## config.mk

```make
export PLATFORM = asap7
export DESIGN_NAME = branch_predictor
export DESIGN_NICKNAME = d
export VERILOG_FILES = /design/src/rtl/branch_predictor.sv
export SDC_FILE = /design/constraint.sdc
export NUM_CORES = 1
export LEC_CHECK = 0
export ABC_AREA = 1
export BUFFER_PORTS_ARGS = -buffer_cell BUFx2_ASAP7_75t_R
export CAP_MARGIN = 40
export CORE_ASPECT_RATIO = 0.7
export CORE_MARGIN = 3
export CORE_UTILIZATION = 61
export CORNER = TC
export CTS_CLUSTER_SIZE = 10
export DETAILED_ROUTE_END_ITERATION = 8
export GPL_TIMING_DRIVEN = 0
export PLACE_DENSITY_LB_ADDON = 0.1
export SLEW_MARGIN = 20
export SYNTH_ARGS = -nofsm -noshare
export SYNTH_HDL_FRONTEND = slang
export SYNTH_SLANG_ARGS = --single-unit
```

## constraint.sdc

```tcl
# times in ps, capacitances in fF
create_clock -name clk -period 440 [get_ports clk]
set_clock_uncertainty 10 [all_clocks]
set_input_delay 88 -clock clk [delete_from_list [all_inputs] [get_ports clk]]
set_output_delay 88 -clock clk [all_outputs]
set_load 3 [all_outputs]
```

## src/rtl/branch_predictor.sv

```systemverilog
// 2-bit saturating-counter branch history table with misprediction flag and branch statistics.
// Define BRANCH_PREDICTOR_GSHARE_EN to XOR a global history register into the lookup index.
module branch_predictor #(
    parameter int         IDX_W    = 6,
    parameter logic [1:0] CNT_INIT = 2'b01
) (
    input  logic             clk,
    input  logic             rst,
    input  logic             pred_valid,
    input  logic [31:0]      pred_pc,
    output logic             pred_taken,
    output logic [IDX_W-1:0] pred_idx,
    input  logic             res_valid,
    input  logic [IDX_W-1:0] res_idx,
    input  logic             res_taken,
    input  logic             res_pred_taken,
    output logic             mispredict,
    output logic [31:0]      br_cnt,
    output logic [31:0]      miss_cnt
);

    localparam int ENTRIES = 2 ** IDX_W;

    logic [1:0] bht [ENTRIES];
    logic [1:0] cur_cnt;
    logic [1:0] next_cnt;
    logic       miss_now;

    // pred_valid and the untouched PC bits are reserved; they feed nothing.
    logic unused_bits;
    assign unused_bits = &{1'b0, pred_valid, pred_pc[31:IDX_W+2], pred_pc[1:0]};

`ifdef BRANCH_PREDICTOR_GSHARE_EN
    logic [IDX_W-1:0] ghr;
    assign pred_idx = pred_pc[IDX_W+1:2] ^ ghr;

    always_ff @(posedge clk) begin
        if (!rst) begin
            ghr <= '0;
        end else if (res_valid) begin
            ghr <= {ghr[IDX_W-2:0], res_taken};
        end
    end
`else
    assign pred_idx = pred_pc[IDX_W+1:2];
`endif

    // Lookup reads the stored value; a same-cycle update is seen next cycle.
    assign pred_taken = bht[pred_idx][1];

    assign cur_cnt  = bht[res_idx];
    assign miss_now = res_valid & (res_taken ^ res_pred_taken);

    always_comb begin
        next_cnt = cur_cnt;
        if (res_taken) begin
            if (cur_cnt != 2'b11) next_cnt = cur_cnt + 2'b01;
        end else begin
            if (cur_cnt != 2'b00) next_cnt = cur_cnt - 2'b01;
        end
    end

    always_ff @(posedge clk) begin
        if (!rst) begin
            for (int i = 0; i < ENTRIES; i++) begin
                bht[i] <= CNT_INIT;
            end
            mispredict <= 1'b0;
            br_cnt     <= '0;
            miss_cnt   <= '0;
        end else begin
            mispredict <= miss_now;
            if (res_valid) begin
                bht[res_idx] <= next_cnt;
                br_cnt       <= br_cnt + 32'd1;
            end
            if (miss_now) begin
                miss_cnt <= miss_cnt + 32'd1;
            end
        end
    end

endmodule
```

Word-level counts from Yosys, hierarchy flattened

Memories as Yosys holds them, arrays and structs flattened.
Cells that the tools add are included.

Register bits: 65
Bits in writable memories: 128
Input bits: 44
Output and inout bits: 72
Logic and storage cells: 23
Memories kept: 1

Add/sub/neg operators: 4
Equal/unequal tests: 1
Muxes and demuxes: 10
Bitwise gates (word level): 2
Reductions and logical operators: 2

Memory list:

| memory | words | bits a word | rd ports | clocked after Yosys merged registers in | wr ports | RTL line | source |
|---|---|---|---|---|---|---|---|
| bht    | 64    | 2           | 2        | 0                                       | 64       | 24       | `logic [1:0] bht [ENTRIES];` |

Operators by type and width:

| operator                                                           | count |
|---|---|
| 32-bit by 1-bit adder with 32-bit output, second input constant    | 2 |
| 2-bit 2-to-1 mux                                                   | 4 |
| 6-bit 2-to-1 mux                                                   | 1 |
| 1-bit 2-to-1 mux                                                   | 5 |
| 2-bit by 1-bit adder with 2-bit output, second input constant      | 1 |
| 2-bit inequality test, second input constant                       | 1 |
| 2-bit nonzero test                                                 | 1 |
| 2-bit OR reduction                                                 | 1 |
| 2-bit by 1-bit subtractor with 2-bit output, second input constant | 1 |
| 1-bit bitwise AND                                                  | 1 |
| 1-bit bitwise XOR                                                  | 1 |

Depth between registers and ports, before layout

Gate-level depths: netlist of run 1.

Word-level depth: 5
Mapped depth: 14
Mapped depth without buffers: 11

Worst setup path before layout of run 1

No wires, ideal clock.

Path kind: input to output
Start: in pred_pc[3]
End: out pred_taken
Arrival time: 306.4 ps
Data required time: 342.0 ps
Slack: 35.6 ps
Stages: 10
Path buffers: 2
Path through: BUFx2 -> INVx1 -> BUFx2 -> AO21x1 -> AO21x1 -> AO21x1 -> AO21x1 -> AOI21x1 -> OAI21x1 -> OAI21x1

Word-level cells in the longest chain between the ends: 1

Ends and longest elaborated chain:

| element                | RTL line | source |
|---|---|---|
| start: declaration     | 10       | `input logic [31:0] pred_pc,` |
| memory read 64 x 2 bit | --       |  |
| end: declaration       | 11       | `output logic pred_taken,` |

Every way passes these cells.

Final worst setup path of run 1

Start: in pred_pc[2]
End: out pred_taken

The elaborated chain is that of the path after synthesis.

==> results.env, run 1 <==
NUM_ANTENNA_CELLS=0
ANT_NETS=0
SEQUENTIAL_TO_TOTAL_AREA_SHARE_FROM_YOSYS_STAT_PCT=31.3
POST_ROUTE_DRC_VIOLATION_COUNT=0
PRE_CTS_WS_PS=-36.3
ROUTABILITYCONGESTION=0.638
AREA_OVERHEAD_VS_SYNTH_PCT=8.97
FLOORPLAN_DIE_WIDTH_UM=26.5
CTSHOLDBUFFERS=0
POSTSYNTHNETCOUNT=1558
FIN_WS_PS=7.64
MAXIMUM_NUMBER_OF_PINS_ON_ONE_NET_BEFORE_GLOBAL_ROUTE_REPAIR=17
DIE-HEIGHT_UM=20.4
CLOCKROOTBUFFER='BUFx4'
CTSLONGESTPATHBUFFERS=2
START_KIND='input port'
CRITICAL_PATH_DEPTH=11
WORST_R2R_PATH_DEPTH=12
CTS.SINKS=193
MAX_SLEW.WORST_PIN.SLEW_PS=88.9
MIN_DELAY_PATH_DEPTH=3
FINAL_CORE_UTIL_PCT=68.1
WORST-PATH-BUF-INV=4
CRITICAL_PATH.REG2REG.STARTPOINT='bht[27][1]'
INITIAL_UTILIZATION_PCT=62.5
WORST_SKEW_PAIR_LATENCY_PS=91
FINALWIRELENGTH_MM=4.75
FINISH.CELL_COUNT_WITHOUT_FILLERS=1734
GRT_FIRST_PASS_WIRELENGTH_MM=7.06
BOUNDARYPINS=116
PEAKVDDDROP_mV=4.90
SYN-INSTANCE-COUNT=1514
HOLD_PATH.STARTPOINT='res_valid'
TIMING_MAX_TRANSITION_VIOLATIONS_FINAL=0
TRITONCTS='built'
CORE_AREA_UM2=287
POST_SYNTHESIS_CELL_AREA_UM2=180
TIMING.HOLD.WS_PS=29.6
POSTSYNTH.ASYNCRESETSHARE_PCT=0
WORST_EP_ARRIVAL_TIME_PS=334
TIMING.CRITICAL_PATH.CELLS='BUFx2 -> INVx1 -> BUFx2 -> AO21x1 -> AO21x1 -> AO21x1 -> AO21x1 -> AOI21x1 -> NOR2x1 -> OAI21x1 -> BUFx2'
NUMCTSBUFFERS=17
LAYOUT_WORST_PATH_CYCLE_SHARE_PCT=98.3
M4_LENGTH_UM=720
FLOORPLAN.DIE_AREA_UM2=540
DRIVE_ABOVE_1_SHARE_PCT=19.4
NUMPORTBUFFERS=83
CAP_VIOLATIONS=0
CELLPOWERDENSITY_mW_PER_MM2=6180
END_KIND='primary output'
FP-ROW-COUNT=52
P_LEAK_nW=182
ROUTE.DETAILED.VIAS_PER_INST=8.18
CP.REQUIRED_PS=342
LAYOUT.NETS=1661
POSTSYNTH.TOPFLOPCELL='DFFHQNx1'
HPWLAFTERDP_MM=3.53
STATUS='finished, final reports clean'
GRT_OVERFLOW=0
CRIT_PATH_MAX_INCR_DELAY_PS=38
SLEW_HEADROOM_PCT=72.2
GROUTE.USAGE.OVERALL_PCT=10.5
INITIALDRTVIOLATIONCOUNT=327
MOST-COMMON-LAYOUT-CELLS='AND3x1, DFFHQNx1, INVx1, NOR2x1, BUFx2'
CRITICAL-PATH-TOP-DELAY-FAMILY='compound AO/OA/AOI/OAI gates'
ROUTE.DETAILED.WL_PER_INST_UM=2.74
MAX_FREQ_GHz=2.31
WORST_PATH_MOST_REPEATED_CELL='AO21x1'
SYN_AREA_PER_CELL_UM2=0.119
DRT_PRE_ANTENNA_ITERS=4
H_TREE_LEVELS=4
FINALHOLDVIOLCOUNT=0
FINAL_COMMON_CELL='AND3x1'
SYNTH.DISTINCT_CELLS=34
SETUP_VIOLATIONS=0
WL_M2_MM=1.77
CLASS_OF_THE_MOST_CRITICAL_HOLD_TIMING_PATH='in -> reg'
ROUTED-WL-M3_MM=2.13
YOSYSWARNINGCOUNT=1
CRITICAL-PATH-SLOWEST-CELL='BUFx2'
CRITICAL_PATH_PEAK_FANOUT=10
GRT_PASS1_VIAS=12400
CRIT_PATH_START='pred_pc[2]'
PATH_CLASS='in -> out'
WORST_SETUP_HOLD_PATH_CLK_SLEW_PS=18
POST-ROUTE-MIN-PERIOD_PS=432
SYNTHESIZED_FLOP_AND_LATCH_TOTAL=193
VIA_COUNT=14200
PLACE_INST=1701
SETUP_REPAIR_AFTER_GLOBAL_ROUTING_MISSED_ITS_MARGIN='no'
==> synth_stat cells, types with 2 or more instances <==
library cell / instances / area (um^2)
AO21x1: 91 / 7.96
NOR2x2: 4 / 0.583
NAND2x2: 5 / 0.729
DFFHQNx1: 193 / 56.3
AND2x2: 41 / 3.59
AOI211x1: 2 / 0.350
BUFx2: 64 / 4.67
BUFx4f: 3 / 0.350
BUFx3: 3 / 0.262
OR2x2: 5 / 0.437
AND3x1: 226 / 19.8
AND4x1: 10 / 1.02
INVx4: 2 / 0.175
OR4x1: 5 / 0.510
INVx1: 178 / 7.79
OR3x1: 71 / 6.21
OAI21x1: 135 / 15.7
NOR3x1: 5 / 0.802
BUFx6f: 9 / 1.31
AND5x1: 3 / 0.350
NAND2x1: 100 / 8.75
NAND3x1: 19 / 3.05
NOR2x1: 147 / 12.9
OAI22x1: 7 / 1.02
OA21x2: 25 / 2.55
XOR2x2: 11 / 1.76
BUFx12f: 20 / 5.25
AOI21x1: 122 / 14.2
OA211x2: 3 / 0.350
==> path summary, 6_finish.rpt <==
path	endpoint	slack, ps
min reg2reg	br_cnt[25]	48
max reg2reg	bht[22][1]	106
max	pred_taken	8
min	br_cnt[1]	30
==> sequential cells by signal, summed over array words and instances, names as in the netlist <==
name        flops
bht           128
br_cnt         32
miss_cnt       32
mispredict      1
==> report_power, final <==
group	switching (mW)	internal, mW
Sequential	0.00206	0.522
Combinational	0.124	0.0712
Clock	0.202	0.289
Total	0.328	0.882
==> cell type report <==
class | instances | area (um^2)
Inverter | 181 | 8.08
Clock buffer | 27 | 5.95
Multi-Input combinational cell | 1040 | 103
Clock inverter | 5 | 0.889
Fill cell | 1587 | 91.7
Timing Repair Buffer | 84 | 6.14
Sequential cell | 193 | 56.3
Tap cell | 104 | 3.03
Buffer | 100 | 12.0
==> worst reg2reg max path, stage by stage (launching register included) <==
cell	delay, ps
DFFHQNx1	63
BUFx3	28
NAND2x2	12
NAND3x1	12
NAND2x1	16
OAI21x1	13
NAND2x1	25
NOR2x2	23
NAND3x2	22
OAI21x1	20
BUFx12f	27
BUFx12f	32
OAI21x1	15
==> routing by layer <==
metal | GRT usage (%) | part of all wire, %
M7 | 0 | 0
M6 | 0.0334 | 0.042
M5 | 1.83 | 2.6
M4 | 4.60 | 15
M3 | 19.5 | 45
M2 | 25.0 | 37
==> logic make-up after synthesis <==
group           after synthesis  synth area share (%)
simple gates                642                  32.8
flops                       193                  31.3
compound gates              386                  23.6
xor+xnor                     12                  1.07
buf+inv                     281                  11.1
==> repair_timing <==
action,in CTS,in global routing
hold endpoints to repair,0,0
pin swaps,0,0
setup endpoints to repair,1,1
resized for setup,4,2
setup buffers,0,1
cloned,0,0
==> per-stage QoR <==
step	area, um^2	TNS [ps]	power (mW)
2_1_floorplan	180	0	0.700
3_3_place_gp	189	-37.0	0.734
3_5_place_dp	189	-36.3	0.734
4_1_cts	196	0	1.21
5_1_grt	196	0	1.23
6_report	196	0	1.21
(Power assumes the default switching activity.)
==> run 2: changes to the inputs <==
- CORE_UTILIZATION: 61 -> 55
- SLEW_MARGIN: 20 -> 25
- clock period: 440 -> 390 ps (I/O delays scaled with it)
==> results.env, run 2 (synthesis results as in run 1) <==
FLOORPLAN_DIE_WIDTH_UM=27.6  # +4.1%
CRIT_PATH_MAX_INCR_DELAY_PS=40  # +2 ps
GRT_FIRST_PASS_WIRELENGTH_MM=7.15  # +1.3%
CTS.SINKS=193  # unchanged
CTSLONGESTPATHBUFFERS=2  # unchanged
CELLPOWERDENSITY_mW_PER_MM2=7160  # +16%
CP.REQUIRED_PS=302  # -40 ps
WORST_SETUP_HOLD_PATH_CLK_SLEW_PS=16  # -2 ps
SEQ_POWER_SHARE_PCT=42.0  # -1.3 points
SETUP_VIOLATIONS=1  # +1
POST-ROUTE-MIN-PERIOD_PS=399
SETUP_REPAIR_AFTER_GLOBAL_ROUTING_MISSED_ITS_MARGIN='yes'
TIMING.CRITICAL_PATH.CELLS='BUFx2 -> BUFx2 -> AO21x1 -> AO21x1 -> NAND2x1 -> NAND2x1 -> AO21x1 -> AOI21x1 -> NOR2x1 -> OAI21x1 -> BUFx3'
ROUTE.DETAILED.VIAS_PER_INST=8.13  # -0.54%
REG.LARGEST.LIST='bht: 128 flops, br_cnt: 32 flops, miss_cnt: 32 flops'
MAX_SLEW.WORST_PIN.SLEW_PS=88.6  # -0.323 ps
GRT_OVERFLOW=0  # unchanged
MAXIMUM_NUMBER_OF_PINS_ON_ONE_NET_BEFORE_GLOBAL_ROUTE_REPAIR=17  # unchanged
MAX_FLOP_REGISTER='bht'
VIA_COUNT=14200  # +0.37%
CLOCK_POWER_SHARE_PCT=42.2  # +1.6 points
WORST_PATH_MOST_REPEATED_CELL='AO21x1'
ANT_NETS=0  # unchanged
PATH_CLASS='in -> out'
PLACE_INST=1707  # +0.35%
AREA_OVERHEAD_VS_SYNTH_PCT=9.99
INITIAL_UTILIZATION_PCT=56.1  # -6.4 points
CRITICAL_PATH_PEAK_FANOUT=10  # unchanged
ROUTE.DETAILED.WL_PER_INST_UM=2.81  # +2.6%
SWITCHINGPOWER_mW=0.397  # +21%
MOST-COMMON-LAYOUT-CELLS='AND3x1, DFFHQNx1, INVx1, NOR2x1, BUFx2'
TIMING.HOLD.WS_PS=27.2  # -2.42 ps
CORE_AREA_UM2=320  # +11%
FINALWIRELENGTH_MM=4.91  # +3.5%
FLOORPLAN.DIE_AREA_UM2=583  # +8.0%
PEAKVDDDROP_mV=5.77  # +18%
HPWLAFTERDP_MM=3.59  # +1.5%
WORST_SKEW_PAIR_LATENCY_PS=83  # -8 ps
CLASS_OF_THE_MOST_CRITICAL_HOLD_TIMING_PATH='in -> reg'
BOUNDARYPINS=116  # unchanged
NUMPORTBUFFERS=83  # unchanged
FINALHOLDVIOLCOUNT=0  # unchanged
TIMING_MAX_TRANSITION_VIOLATIONS_FINAL=0  # unchanged
STATUS='finished with violations'
P_LEAK_nW=185  # +1.8%
END_KIND='primary output'
GRT_PASS1_VIAS=12100  # -2.4%
DIE-HEIGHT_UM=21.1  # +3.7%
DRIVE_ABOVE_1_SHARE_PCT=19.9  # +0.49 points
WORST_EP_ARRIVAL_TIME_PS=311  # -23 ps
POWER_REPORT.INTERNAL_TOTAL_mW=1.02  # +15%
CTSHOLDBUFFERS=0  # unchanged
POWER_FRAC_COMB_PCT=15.7  # -0.4 points
H_TREE_LEVELS=4  # unchanged
START_KIND='input port'
INITIALDRTVIOLATIONCOUNT=240  # -27%
FINISH.CELL_COUNT_WITHOUT_FILLERS=1750  # +0.92%
FINAL_COMMON_CELL='AND3x1'
PLACED_AREA_UM2=189  # about the same
LAYOUT.NETS=1671  # +0.60%
FINAL_CORE_UTIL_PCT=61.7  # -6.4 points
TRITONCTS='built'
SLEW_HEADROOM_PCT=72.3  # +0.10 points
GROUTE.USAGE.OVERALL_PCT=9.77  # -0.69 points
FIN_WS_PS=-9.32  # -17.0 ps
LAYOUT_WORST_PATH_CYCLE_SHARE_PCT=102
NUM_ANTENNA_CELLS=0  # unchanged
CRITICAL-PATH-SLOWEST-CELL='BUFx2'
SETUP_TNS_PS=-9.32  # -9.32 ps
CLOCKROOTBUFFER='BUFx8'
ROUTABILITYCONGESTION=0.623  # -2.4%
NUMCTSBUFFERS=17  # unchanged
LARGEST_REG_FLOPS=128  # unchanged
CAP_VIOLATIONS=0  # unchanged
FP-ROW-COUNT=55  # +5.8%
FINAL_DESIGN_AREA_NO_FILL_UM2=197  # +0.93%
FAILED_CHECKS='negative setup slack'
POWER_SWITCHING_SHARE_PCT=28.1  # +0.99 points
MAX_FREQ_GHz=2.50
DRT_PRE_ANTENNA_ITERS=4  # unchanged
PRE_CTS_WS_PS=-73.6  # -37.4 ps
FIN_TOTAL_PWR_mW=1.41  # +17%
FILLCELLCOUNT=1766  # +11%
POST_ROUTE_DRC_VIOLATION_COUNT=0  # unchanged
==> run 2: path summary, 6_finish.rpt <==
kind / endpoint / slack [ps] / start / cells after the start
worst max-delay path: pred_taken / -9 / pred_pc[2] / 11
worst min-delay path: br_cnt[1] / 27 / res_valid / 3
worst max register to register: bht[22][1] / 56 / bht[28][1] / 12
worst min register to register: br_cnt[25] / 48 / br_cnt[25] / 1
==> run 2: layer usage <==
layer	global-route usage, %	wire [um]
M4	4.13	704
M5	1.89	133
M2	24.0	1910
M7	0	0
M3	17.6	2160
M6	0	5
==> run 2: power by group through the flow <==
stage | clock [mW] | sequential [mW] | combinational, mW
2_1_floorplan | 0 | 0.612 | 0.178
3_3_place_gp | 0 | 0.613 | 0.217
3_5_place_dp | 0 | 0.613 | 0.218
4_1_cts | 0.600 | 0.595 | 0.220
5_1_grt | 0.619 | 0.593 | 0.229
6_report | 0.597 | 0.594 | 0.223
==> run 2: cell type report <==
class / count / area (um^2) / share of cell area, %
sequential: 193 / 56.3 / 28.5
inverter: 181 / 8.09 / 4.10
multi-input combinational: 1040 / 103 / 52.3
clock buffer: 23 / 6.18 / 3.13
buffer: 100 / 12.1 / 6.14
clock inverter: 9 / 1.24 / 0.628
timing repair buffer: 94 / 7.09 / 3.59
tap: 110 / 3.21 / 1.62
==> run 2: timing repair <==
item,CTS,global route
setup buffers,5,6
pin swaps,3,1
cloned,0,0
gates resized for setup,10,2
endpoints found under the setup margin,1,1
==> run 2: critical path: cells and delay by family <==
family | cells | cell delay, ps
AO/OA/AOI/OAI | 5 | 107
buffers and inverters | 3 | 82
AND/OR/NAND/NOR | 3 | 41
